[src/rtl/mem_arbiter.sv]
// mem_arbiter: hands the single memory controller to one of three requesters
// (icache fetch, store buffer, load buffer) by fixed priority with fetch
// anti-starvation, and holds the granted request stable until completion.
//
// Ports
//   clk, rst          clock; asynchronous active-low reset
//   rdy               global ready, 0 freezes all state
//   mc_rb             rollback, cancels a pending or in-flight load
//   io_full           IO output buffer full, blocks stores to IO space
//   ic_req_* / ic_done            fetch request channel and done pulse
//   st_req_* / st_done            store request channel and done pulse
//   ld_req_* / ld_done            load request channel and done pulse
//   mem_req_*                     registered request to the controller
//   mem_done                      controller completion pulse
//   mem_abort                     one-cycle pulse: controller drops the load
module mem_arbiter #(
  parameter int unsigned ADDR_W       = 32,
  parameter int unsigned ROB_IDX_W    = 4,
  parameter int unsigned STARVE_LIMIT = 8
) (
  input  logic                 clk,
  input  logic                 rst,
  input  logic                 rdy,
  input  logic                 mc_rb,
  input  logic                 io_full,
  input  logic                 ic_req_valid,
  input  logic [ADDR_W-1:0]    ic_req_addr,
  output logic                 ic_done,
  input  logic                 st_req_valid,
  input  logic [ADDR_W-1:0]    st_req_addr,
  input  logic [31:0]          st_req_data,
  input  logic [3:0]           st_req_len,
  output logic                 st_done,
  input  logic                 ld_req_valid,
  input  logic [ADDR_W-1:0]    ld_req_addr,
  input  logic [3:0]           ld_req_len,
  input  logic                 ld_req_sext,
  input  logic [ROB_IDX_W-1:0] ld_req_src,
  output logic                 ld_done,
  output logic                 mem_req_valid,
  output logic [1:0]           mem_req_op,
  output logic [ADDR_W-1:0]    mem_req_addr,
  output logic [31:0]          mem_req_data,
  output logic [3:0]           mem_req_len,
  output logic                 mem_req_sext,
  output logic [ROB_IDX_W-1:0] mem_req_src,
  input  logic                 mem_done,
  output logic                 mem_abort
);

  localparam int unsigned CNT_W = $clog2(STARVE_LIMIT + 1);

  localparam logic [1:0] S_IDLE = 2'd0;
  localparam logic [1:0] S_BUSY = 2'd1;
  localparam logic [1:0] S_GAP  = 2'd2;

  localparam logic [1:0] OP_FETCH = 2'd0;
  localparam logic [1:0] OP_LOAD  = 2'd1;
  localparam logic [1:0] OP_STORE = 2'd2;

  logic [1:0]           state, state_nxt;
  logic [CNT_W-1:0]     wait_cnt, wait_cnt_nxt;
  logic                 valid_nxt;
  logic [1:0]           op_nxt;
  logic [ADDR_W-1:0]    addr_nxt;
  logic [31:0]          data_nxt;
  logic [3:0]           len_nxt;
  logic                 sext_nxt;
  logic [ROB_IDX_W-1:0] src_nxt;
  logic                 ic_done_nxt, st_done_nxt, ld_done_nxt, abort_nxt;

  // Request qualification: starved fetch, unblocked store, non-rolled-back load
  logic fetch_starved, st_ok, ld_ok, gnt;
  logic [1:0] gnt_op;

  assign fetch_starved = ic_req_valid && (wait_cnt >= CNT_W'(STARVE_LIMIT));
  assign st_ok = st_req_valid && !((st_req_addr[17:16] == 2'b11) && io_full);
  assign ld_ok = ld_req_valid && !mc_rb;

  // Fixed-priority winner select
  always_comb begin
    gnt    = 1'b1;
    gnt_op = OP_FETCH;
    if (fetch_starved)     gnt_op = OP_FETCH;
    else if (st_ok)        gnt_op = OP_STORE;
    else if (ld_ok)        gnt_op = OP_LOAD;
    else if (ic_req_valid) gnt_op = OP_FETCH;
    else                   gnt    = 1'b0;
  end

  // State and registered outputs
  always_ff @(posedge clk or negedge rst) begin
    if (!rst) begin
      state         <= S_IDLE;
      wait_cnt      <= '0;
      mem_req_valid <= 1'b0;
      mem_req_op    <= 2'd0;
      mem_req_addr  <= '0;
      mem_req_data  <= 32'd0;
      mem_req_len   <= 4'd0;
      mem_req_sext  <= 1'b0;
      mem_req_src   <= '0;
      ic_done       <= 1'b0;
      st_done       <= 1'b0;
      ld_done       <= 1'b0;
      mem_abort     <= 1'b0;
    end else begin
      state         <= state_nxt;
      wait_cnt      <= wait_cnt_nxt;
      mem_req_valid <= valid_nxt;
      mem_req_op    <= op_nxt;
      mem_req_addr  <= addr_nxt;
      mem_req_data  <= data_nxt;
      mem_req_len   <= len_nxt;
      mem_req_sext  <= sext_nxt;
      mem_req_src   <= src_nxt;
      ic_done       <= ic_done_nxt;
      st_done       <= st_done_nxt;
      ld_done       <= ld_done_nxt;
      mem_abort     <= abort_nxt;
    end
  end

  // Next state / next outputs; with rdy low everything holds and pulses drop
  always_comb begin
    state_nxt    = state;
    wait_cnt_nxt = wait_cnt;
    valid_nxt    = mem_req_valid;
    op_nxt       = mem_req_op;
    addr_nxt     = mem_req_addr;
    data_nxt     = mem_req_data;
    len_nxt      = mem_req_len;
    sext_nxt     = mem_req_sext;
    src_nxt      = mem_req_src;
    ic_done_nxt  = 1'b0;
    st_done_nxt  = 1'b0;
    ld_done_nxt  = 1'b0;
    abort_nxt    = 1'b0;
    if (rdy) begin
      case (state)
        S_IDLE: begin
          if (gnt && (gnt_op == OP_FETCH)) begin
            wait_cnt_nxt = '0;
          end else if (ic_req_valid && (wait_cnt < CNT_W'(STARVE_LIMIT))) begin
            wait_cnt_nxt = wait_cnt + CNT_W'(1);
          end
          if (gnt) begin
            state_nxt = S_BUSY;
            valid_nxt = 1'b1;
            op_nxt    = gnt_op;
            data_nxt  = 32'd0;
            len_nxt   = 4'd0;
            sext_nxt  = 1'b0;
            src_nxt   = '0;
            case (gnt_op)
              OP_STORE: begin
                addr_nxt = st_req_addr;
                data_nxt = st_req_data;
                len_nxt  = st_req_len;
              end
              OP_LOAD: begin
                addr_nxt = ld_req_addr;
                len_nxt  = ld_req_len;
                sext_nxt = ld_req_sext;
                src_nxt  = ld_req_src;
              end
              default: addr_nxt = ic_req_addr;
            endcase
          end
        end
        S_BUSY: begin
          // Rollback of an owned load takes precedence over its completion
          if ((mem_req_op == OP_LOAD) && mc_rb) begin
            valid_nxt = 1'b0;
            abort_nxt = 1'b1;
            state_nxt = S_GAP;
          end else if (mem_done) begin
            valid_nxt = 1'b0;
            state_nxt = S_GAP;
            case (mem_req_op)
              OP_STORE: st_done_nxt = 1'b1;
              OP_LOAD:  ld_done_nxt = 1'b1;
              default:  ic_done_nxt = 1'b1;
            endcase
          end
        end
        S_GAP:   state_nxt = S_IDLE;
        default: state_nxt = S_IDLE;
      endcase
    end
  end

endmodule
[config.mk]
export PLATFORM = ihp-sg13g2
export DESIGN_NAME = mem_arbiter
export DESIGN_NICKNAME = d
export VERILOG_FILES = /design/src/rtl/mem_arbiter.sv
export SDC_FILE = /design/constraint.sdc
export NUM_CORES = 1
export LEC_CHECK = 0
export BUFFER_PORTS_ARGS = -buffer_cell sg13g2_buf_2
export CORE_MARGIN = 30
export CORE_UTILIZATION = 44
export DETAILED_ROUTE_END_ITERATION = 8
export PLACE_DENSITY = 0.82
export SKIP_LAST_GASP = 1
export SYNTH_ARGS = -nofsm -noshare
export SYNTH_HDL_FRONTEND = slang
export SYNTH_SLANG_ARGS = --single-unit
export TNS_END_PERCENT = 50
[constraint.sdc]
create_clock -name clk -period 1.1 [get_ports clk]
set_input_delay 0.275 -clock clk [delete_from_list [all_inputs] [get_ports clk]]
set_output_delay 0.275 -clock clk [all_outputs]
set_load 0.02 [all_outputs]
==> impl_metrics.yaml, run 1 <==
logic_synthesis:
  avgSynthCellArea_um2: 16.0
  synthCells: 527
  ys_types: 30
  yosysWarningCount: 1
  yosysTopAreaCell: "dfrbpq_1"
  synth_seq_cells: 86
  syn_area_um2: 8410
  yosysSeqAreaShare_pct: 50.1
  yosysTopAreaCellShare_pct: 50.1
  yosys-top-cells-area: "dfrbpq_1 50%, a22oi_1 8.3%, inv_1 7.1%"
  syn_nets: 677
clocking:
  clock_sinks: 86
  clockBufferDepth: 2
  holdBufCountCts: 0
  clock-root-buffer: "buf_4"
  cts_made_buffers: 17
  path_clk_slew_ns: 0.03
  clkLatencyLatePin_ns: 0.34
  cts_tree: "built"
  cts-htree-levels: 4
finish:
  antennaDiodeCount: 0
  area_delta_synth_final_pct: 39.2
  layout.cells.non_filler: 863
  final_layout_size_suffix_gt1_share_pct: 37.1
  multi_input_area_um2: 2870
  fin_nets: 1005
  regArea_um2: 4210
  stdcell_area_um2: 11700
  n_fill_cell: 972
die:
  core_um2: 18700
  io_pins: 230
  row_count: 36
  die_area_um2: 39300
  tapCellCount: 0
  dieHeight_um: 198
  die-width_um: 198
  start_util_pct: 44.9
route:
  wl_mm: 27.6
  num_vias: 5166
  dr.pass1.iters: 4
  wl_per_cell_um: 31.9
  postRouteAntennaNets: 0
  drt-initial-drc-count: 446
  route.detailed.drc: 0
  vias_per_cell: 5.99
sta:
  drv_slew: 0
  worst_pin_slew_ns: 0.346
  drv_fanout: 1
  hold_violations: 0
  timing.final.crit_share_pct: 98.0
  skew_ns: 0.00373
  rsz0062_at_grt: "true"
  period_needed_ns: 1.08
  clock.fmax_ghz: 0.928
  setup_viol: 0
  slew_headroom_pct: 86.2
placed_design:
  dp_cells: 829
  dp_hpwl_mm: 23.2
  place_area_um2: 11200
  port_buffers: 229
  place_congestion: 0.637
run:
  maxCapViolCount: 0
pwr:
  power_w: 0.0132
  switching_power_w: 0.00399
  p_leak_nw: 528
  peakVddDrop_v: 0.0204
  p_comb_share_pct: 34.7
  power_density_nw_per_um2: 1130
  swShare_pct: 30.2
  pwr-share-clk_pct: 14.6
  p_int_w: 0.00921
  p_seq_share_pct: 50.6
global_route:
  grt_pass1_wl_mm: 39.7
  grt_pass1_vias: 5135
  use_metal2_pct: 21.7
  grt_max_degree: 17
  gr-total-overflow: 0
  grtUsagemetal3_pct: 15.4
  use_metal4_pct: 0.169
  grt_busiest_layer: "Metal2"
  antenna_found_initial: 0
  grtUsageTotal_pct: 9.15
setup_path:
  worstPathMaxFanout: 7
  worstPathArrival_ns: 1.27
  crit_required_ns: 1.29
  critPathCaptureType: "flop"
  criticalPathCategory: "in2reg"
  start_kind: "primary input"
outcome:
  violations: "fanout limit"
  status: "complete, but fails checks"
worst_hold_path:
  hp-class: "in2reg"
[worst max-delay path: stages]
cell and delay, ns:
buf_2 0.06, nand3_1 0.19, a221oi_1 0.21, buf_4 0.18, buf_1 0.12, a22oi_1 0.10
a22oi_1 0.12
[registers in the layout, indices dropped and copies added, names as in the netlist]
signal	cells
mem_abort	1
mem_req_sext	1
mem_req_data	32
wait_cnt	4
mem_req_src	4
ld_done	1
mem_req_valid	1
state	2
ic_done	1
st_done	1
mem_req_len	4
mem_req_op	2
mem_req_addr	32
[layout make-up]
class,count,area share [%]
Clock buffer,17,3.35
Inverter,110,5.11
Sequential cell,86,36.0
Timing Repair Buffer,363,30.6
Multi-Input combinational cell,277,24.5
Clock inverter,10,0.465
[Yosys cell counts (all sizes together)]
library cell,n
inv,110
dfrbpq,86
a22oi,64
nand3,55
buf,54
o21ai,48
a21oi,35
a221oi,34
nand2,9
nand2b,8
nor2,5
a21o,4
nor2b,3
and2,2
nand3b,2
nand4,2
and3,1
mux2,1
nor3,1
nor4,1
or4,1
xor2,1
[per-stage QoR]
stage	hold slack [ns]	util, %	setup TNS (ns)	setup slack (ns)
after floorplan	0.304	-	-0.916	-0.0307
after global placement	0.281	59.7	-11.44	-0.210
after detailed placement	0.290	59.7	-16.03	-0.341
after CTS	0.0810	62.1	0	0.00364
after global routing	0.0689	62.5	-0.181	-0.0319
final	0.103	62.5	0	0.0224
[power by group through the flow]
| stage | logic [W] | registers (W) | clock network (W) |
|---|---|---|---|
| 2_1_floorplan | 0.00170 | 0.00732 | 0 |
| 3_3_place_gp | 0.00440 | 0.00666 | 0 |
| 3_5_place_dp | 0.00454 | 0.00670 | 0 |
| 4_1_cts | 0.00457 | 0.00668 | 0.00198 |
| 5_1_grt | 0.00493 | 0.00678 | 0.00212 |
| 6_report | 0.00459 | 0.00668 | 0.00193 |
[layout by cell type, fill, tap and decap left out, types with 3 or more instances in the layout]
master    count
buf_4        21
nor2_1        3
a221oi_1     34
nand2_2       3
a22oi_1      64
buf_8        32
a21o_1        4
buf_2       257
nand2_1       6
o21ai_1      48
a21oi_1      35
buf_1        68
dfrbpq_1     85
nand2b_1      7
nand3_1      55
inv_1       120
[what timing repair did]
action,in CTS,in global routing
setup endpoints to repair,0,44
setup buffers,0,7
resized for setup,0,7
[logic make-up (layout without fill, tap and decap cells)]
| group | count (synthesis) | count (layout) | share of synthesized area, % |
|---|---|---|---|
| AO/OA/AOI/OAI | 185 | 185 | 23.7 |
| flip-flops | 86 | 86 | 50.1 |
| multiplexers | 1 | 1 | 0.216 |
| buffers and inverters | 164 | 500 | 15.9 |
| XOR/XNOR | 1 | 1 | 0.173 |
| AND/OR/NAND/NOR | 90 | 90 | 9.90 |
[layer usage]
| metal | wire, µm | vias up |
|---|---|---|
| Metal1 | - | 2571 |
| Metal2 | 13300 | 2402 |
| Metal3 | 13300 | 189 |
| Metal4 | 902 | 4 |
| Metal5 | 10 | - |
[worst paths after layout]
path | startpoint | endpoint | slack, ns | cells past startpoint
worst max-delay path | st_req_addr[16] | mem_req_addr[29] | 0.02 | 7
worst min-delay path | st_req_data[11] | mem_req_data[11] | 0.10 | 3
worst max register to register | wait_cnt[3] | mem_req_addr[29] | 0.04 | 5
worst min register to register | mem_req_data[11] | mem_req_data[11] | 0.30 | 2
max in group asynchronous | rst | mem_req_addr[11] | 0.61 | 3
min in group asynchronous | rst | mem_req_data[18] | 0.20 | 1
(Power assumes the default switching activity.)
==> run 2: changes to the inputs <==
--- a/config.mk
+++ b/config.mk
@@ -7,9 +7,10 @@
 export LEC_CHECK = 0
 export BUFFER_PORTS_ARGS = -buffer_cell sg13g2_buf_2
 export CORE_MARGIN = 30
-export CORE_UTILIZATION = 44
+export CORE_UTILIZATION = 30
 export DETAILED_ROUTE_END_ITERATION = 8
-export PLACE_DENSITY = 0.82
+export GPL_ROUTABILITY_DRIVEN = 1
+export PLACE_DENSITY = 0.6
 export SKIP_LAST_GASP = 1
 export SYNTH_ARGS = -nofsm -noshare
 export SYNTH_HDL_FRONTEND = slang
==> run 2 against run 1 <==
Compared with the run above:
- the flow finishes with violations (fanout limit, setup timing)
- maximum frequency is 2.2% lower
- non-clock buffer count grew 2
- first-iteration DRC count down 39%
- highest routed layer is now Metal4
==> impl_metrics.yaml, run 2 (same netlist as run 1, synthesis figures left out) <==
outcome:
  status: "complete, but fails checks"
  violations: "fanout limit, setup timing"
clocking:
  clock-root-buffer: "buf_8"
  clockBufferDepth: 2
  path_clk_slew_ns: 0.03
  holdBufCountCts: 0
  clkLatencyLatePin_ns: 0.31
  cts-htree-levels: 4
  clock_sinks: 86
  cts_made_buffers: 17
  cts_tree: "built"
sta:
  slew_headroom_pct: 90.7
  skew_ns: 0.0130
  worst_pin_slew_ns: 0.232
  drv_slew: 0
  period_needed_ns: 1.10
  setup_viol: 1
  clock.fmax_ghz: 0.908
  finalWorstSetupSlack_ns: -0.00125
  hold_violations: 0
  timing.final.crit_share_pct: 100
  rsz0062_at_grt: "true"
  drv_fanout: 1
setup_path:
  criticalPathCategory: "in2reg"
  worstPathMaxFanout: 6
  rr_startpoint: "state[1]"
  worstPathArrival_ns: 1.27
  reg2reg_depth: 7
  rrSetupSlack_ns: 0.07
  r2r-end: "mem_req_addr[10]"
  crit_required_ns: 1.26
  start_kind: "primary input"
  critPathCaptureType: "flop"
finish:
  fin_nets: 1007
  final_core_utilization_pct: 44.4
  antennaDiodeCount: 0
  final_layout_size_suffix_gt1_share_pct: 39.2
  n_fill_cell: 1687
  area_delta_synth_final_pct: 46.6
  reg.largest.list: "mem_req_addr: 32 flops, mem_req_data: 32 flops"
  final_cell_mix: "257 x buf_2, 120 x inv_1, 86 x dfrbpq_1, 64 x a22oi_1, 55 x nand3_1"
  mostFrequentLayoutCell: "buf_2"
route:
  metal2Wirelength_mm: 12.9
  dr.pass1.iters: 4
  wl_mm: 27.7
  drt-initial-drc-count: 272
  wl_per_cell_um: 32.0
  wl_metal3_mm: 14.2
  vias_per_cell: 5.70
  postRouteAntennaNets: 0
  num_vias: 4929
  dr_wl_metal4_um: 578
  route.detailed.drc: 0
global_route:
  grtUsageTotal_pct: 7.00
  gr-total-overflow: 0
  grt_max_degree: 17
  grt_pass1_vias: 5065
  grt_pass1_wl_mm: 38.8
  antenna_found_initial: 0
pwr:
  pwr-share-clk_pct: 22.2
  power_density_nw_per_um2: 1180
  switching_power_w: 0.00410
  p_comb_share_pct: 31.9
  peakVddDrop_v: 0.00755
  p_seq_share_pct: 45.9
  p_int_w: 0.0104
  p_leak_nw: 1060
  swShare_pct: 28.3
die:
  row_count: 44
  io_pins: 230
  die-width_um: 227
  die_area_um2: 51700
  start_util_pct: 30.3
  tapCellCount: 0
  dieHeight_um: 227
  core_um2: 27800
placed_design:
  place_congestion: 0.594
  dp_hpwl_mm: 23.5
  port_buffers: 229
  place_ws_ns: -0.379
worst_hold_path:
  hold_end: "mem_req_data[18]"
  hp-class: "in2reg"
  hp-start: "st_req_data[18]"
  hold_depth: 3
run:
  maxCapViolCount: 0
## run 2: changes by cell type in the layout (fill, tap and decap cells not counted), sizes merged
cell and delta:
buf +2
## run 2: worst max-delay path by stage
stage	end	cells past startpoint	startpoint
3_3_place_gp	mem_req_addr[2]	8	st_req_addr[16]
3_5_place_dp	mem_req_addr[0]	7	st_req_addr[16]
5_1_grt	mem_req_addr[9]	9	io_full
6_report	mem_req_addr[10]	9	io_full
2_1_floorplan	mem_req_addr[0]	8	st_req_addr[16]
4_1_cts	mem_req_addr[0]	7	st_req_addr[16]
## run 2: critical path, stage by stage
cell and delay, ns:
buf_2 0.06, nand3_1 0.09, buf_4 0.10, a221oi_1 0.18
nand2b_2 0.14, buf_4 0.10, buf_16 0.07, buf_1 0.15
a22oi_1 0.11
## run 2: area by class of cell
type                    instances  area [µm²]  area share [%]
clock buffers                  17         749            6.08
clock inverters                10        54.4           0.442
inverters                     110         599            4.86
multi-input cells             277        2870            23.3
flip-flops and latches         86        4210            34.2
repair buffers                365        3840            31.2
## run 2: power groups by stage
stage	Sequential [W]	Clock, W	Combinational, W
after floorplan	0.00732	0	0.00170
after global placement	0.00667	0	0.00459
after detailed placement	0.00669	0	0.00463
after CTS	0.00667	0.00326	0.00466
after global routing	0.00678	0.00339	0.00501
final	0.00666	0.00321	0.00463
## run 2: what timing repair did
item                       in CTS  in global routing
setup buffers                   1                  2
setup endpoints to repair      14                 41
pin swaps                       0                  2
gates resized for setup         0                  7
## run 2: stage by stage
stage	TNS, ns	cells	power [W]	hold WS [ns]	instance area [µm²]
6_report	-0.00125	865	0.0145	0.130	12300
2_1_floorplan	-0.916	527	0.00902	0.304	8410
4_1_cts	0	863	0.0146	0.106	12300
3_5_place_dp	-18.47	835	0.0113	0.289	11500
3_3_place_gp	-15.30	832	0.0113	0.285	11400
5_1_grt	-0.274	865	0.0152	0.0862	12300
## run 2: routing by layer
| layer | vias up | share of wire [%] | GRT usage, % |
|---|---|---|---|
| Metal1 | 2582 | - | - |
| Metal2 | 2258 | 47 | 15.2 |
| Metal3 | 89 | 51 | 12.7 |
| Metal4 | 0 | 2.1 | 0.314 |
| Metal5 | - | 0 | 0 |
==> run 3: changes to the inputs <==
--- a/config.mk
+++ b/config.mk
@@ -11,6 +11,8 @@
 export DETAILED_ROUTE_END_ITERATION = 8
 export GPL_ROUTABILITY_DRIVEN = 1
 export PLACE_DENSITY = 0.6
+export RECOVER_POWER = 25
+export REMOVE_ABC_BUFFERS = 1
 export SKIP_LAST_GASP = 1
 export SYNTH_ARGS = -nofsm -noshare
 export SYNTH_HDL_FRONTEND = slang
==> run 3 against run 2 <==
Compared with the run above:
- the flow finishes with violations (fanout limit)
- sequential power about the same
- total power increased by 0.41%
- clock skew decreased by 0.010 ns
- critical endpoint is now mem_req_data[17]
- largest power group unchanged
==> impl_metrics.yaml, run 3 (same netlist as run 1, synthesis figures left out) <==
outcome:
  status: "complete, but fails checks"
  violations: "fanout limit"
pwr:
  power_density_nw_per_um2: 1180
  peakVddDrop_v: 0.00810
  p_leak_nw: 1050
  power_w: 0.0146
sta:
  timing.final.crit_share_pct: 98.9
  period_needed_ns: 1.09
  fin_hold_ws_ns: 0.141
  finalSetupTns_ns: 0
  skew_ns: 0.00305
  slew_headroom_pct: 90.2
  drv_slew: 0
  setup_viol: 0
  clock.fmax_ghz: 0.919
  worst_pin_slew_ns: 0.245
  hold_violations: 0
  rsz0062_at_grt: "true"
  drv_fanout: 1
global_route:
  gr-total-overflow: 0
  grt_pass1_wl_mm: 38.7
  antenna_found_initial: 0
  grtUsagemetal3_pct: 12.5
  grtUsageTotal_pct: 6.88
  use_metal2_pct: 15.2
  use_metal4_pct: 0
  grt_max_degree: 17
  grt_pass1_vias: 5160
  grt_busiest_layer: "Metal2"
run:
  maxCapViolCount: 0
worst_hold_path:
  hp-class: "in2reg"
clocking:
  holdBufCountCts: 0
  cts_made_buffers: 17
  clockBufferDepth: 2
  clkLatencyLatePin_ns: 0.30
  cts_tree: "built"
  clock_sinks: 86
  cts-htree-levels: 4
  path_clk_slew_ns: 0.03
  clock-root-buffer: "buf_8"
die:
  core_um2: 27800
  dieHeight_um: 227
  start_util_pct: 30.3
  row_count: 44
  die-width_um: 227
  die_area_um2: 51700
  io_pins: 230
  tapCellCount: 0
finish:
  stdcell_area_um2: 12400
  final_cell_mix: "247 x buf_2, 120 x inv_1, 86 x dfrbpq_1, 66 x buf_1, 64 x a22oi_1"
  final_layout_size_suffix_gt1_share_pct: 37.4
  area_delta_synth_final_pct: 47.0
  antennaDiodeCount: 0
  reg.largest.list: "mem_req_addr: 32 flops, mem_req_data: 32 flops"
  layout.cells.non_filler: 868
  mostFrequentLayoutCell: "buf_2"
  fin_nets: 1010
route:
  wl_mm: 27.5
  drt-initial-drc-count: 278
  wl_per_cell_um: 31.7
  route.detailed.drc: 0
  postRouteAntennaNets: 0
  vias_per_cell: 5.68
  dr.pass1.iters: 4
  num_vias: 4930
placed_design:
  place_area_um2: 11500
  dp_hpwl_mm: 23.0
  dp_cells: 837
  place_congestion: 0.599
  port_buffers: 229
setup_path:
  r2r-end: "mem_req_addr[25]"
  worstPathMaxFanout: 8
  rr_startpoint: "wait_cnt[3]"
  start_kind: "primary input"
  reg2reg_depth: 6
  worstPathArrival_ns: 1.24
  rrSetupSlack_ns: 0.08
  crit_required_ns: 1.26
  critPathCaptureType: "flop"
  cp-startpoint: "io_full"
  criticalPathCategory: "in2reg"
  endpoint: "mem_req_data[17]"
[run 3: changes by cell type in the layout (fill, tap and decap cells not counted)]
cell / delta
nand2_2: -1
buf_8: -1
buf_4: -3
buf_16: +2
nand2b_2: -1
buf_1: +15
buf_2: -10
nand2_1: +1
nand2b_1: +1
[run 3: worst min-delay path by stage]
| stage | slack [ns] | cells past startpoint | startpoint | to |
|---|---|---|---|---|
| after floorplan | 0.30 | 2 | state[1] | state[1] |
| after global placement | 0.28 | 2 | mem_req_src[0] | mem_req_src[0] |
| after detailed placement | 0.28 | 2 | mem_req_src[0] | mem_req_src[0] |
| after CTS | 0.11 | 3 | st_req_data[18] | mem_req_data[18] |
| after global routing | 0.11 | 3 | st_req_data[22] | mem_req_data[22] |
| final | 0.14 | 3 | st_req_data[18] | mem_req_data[18] |
[run 3: power by group]
group | internal [W] | switching, W
sequential | 0.00615 | 0.000507
clock | 0.00220 | 0.00103
combinational | 0.00208 | 0.00258
total | 0.0104 | 0.00412
[run 3: area by class of cell]
type                       instances  area (µm²)
inverter                         110         599
timing repair buffer             368        3880
multi-input combinational        277        2860
fill                            1721       15400
clock inverter                    10        54.4
clock buffer                      17         749
sequential                        86        4210
[run 3: per-layer routing]
| layer | wire [µm] | vias to the layer above |
|---|---|---|
| Metal4 | 509 | 2 |
| Metal1 | - | 2587 |
| Metal2 | 13100 | 2253 |
| Metal3 | 13900 | 88 |
| Metal5 | 6 | - |
[run 3: what timing repair did]
item	4_1_cts	5_1_grt
setup buffers	1	3
resized for setup	0	16
endpoints found under the setup margin	2	46
pin swaps	1	12
[run 3: critical path, cell delays in order]
cell and delay, ns:
buf_8 0.05, nand3_1 0.17, buf_8 0.13, a221oi_1 0.17, buf_2 0.12, nor2_2 0.04
buf_8 0.10, buf_16 0.08, o21ai_1 0.10
[run 3: stage by stage]
stage | util (%) | setup slack [ns]
2_1_floorplan | - | -1.06
3_3_place_gp | 41.3 | -0.280
3_5_place_dp | 41.3 | -0.327
4_1_cts | 44.2 | 0.00146
5_1_grt | 44.5 | -0.0369
6_report | 44.5 | 0.0121
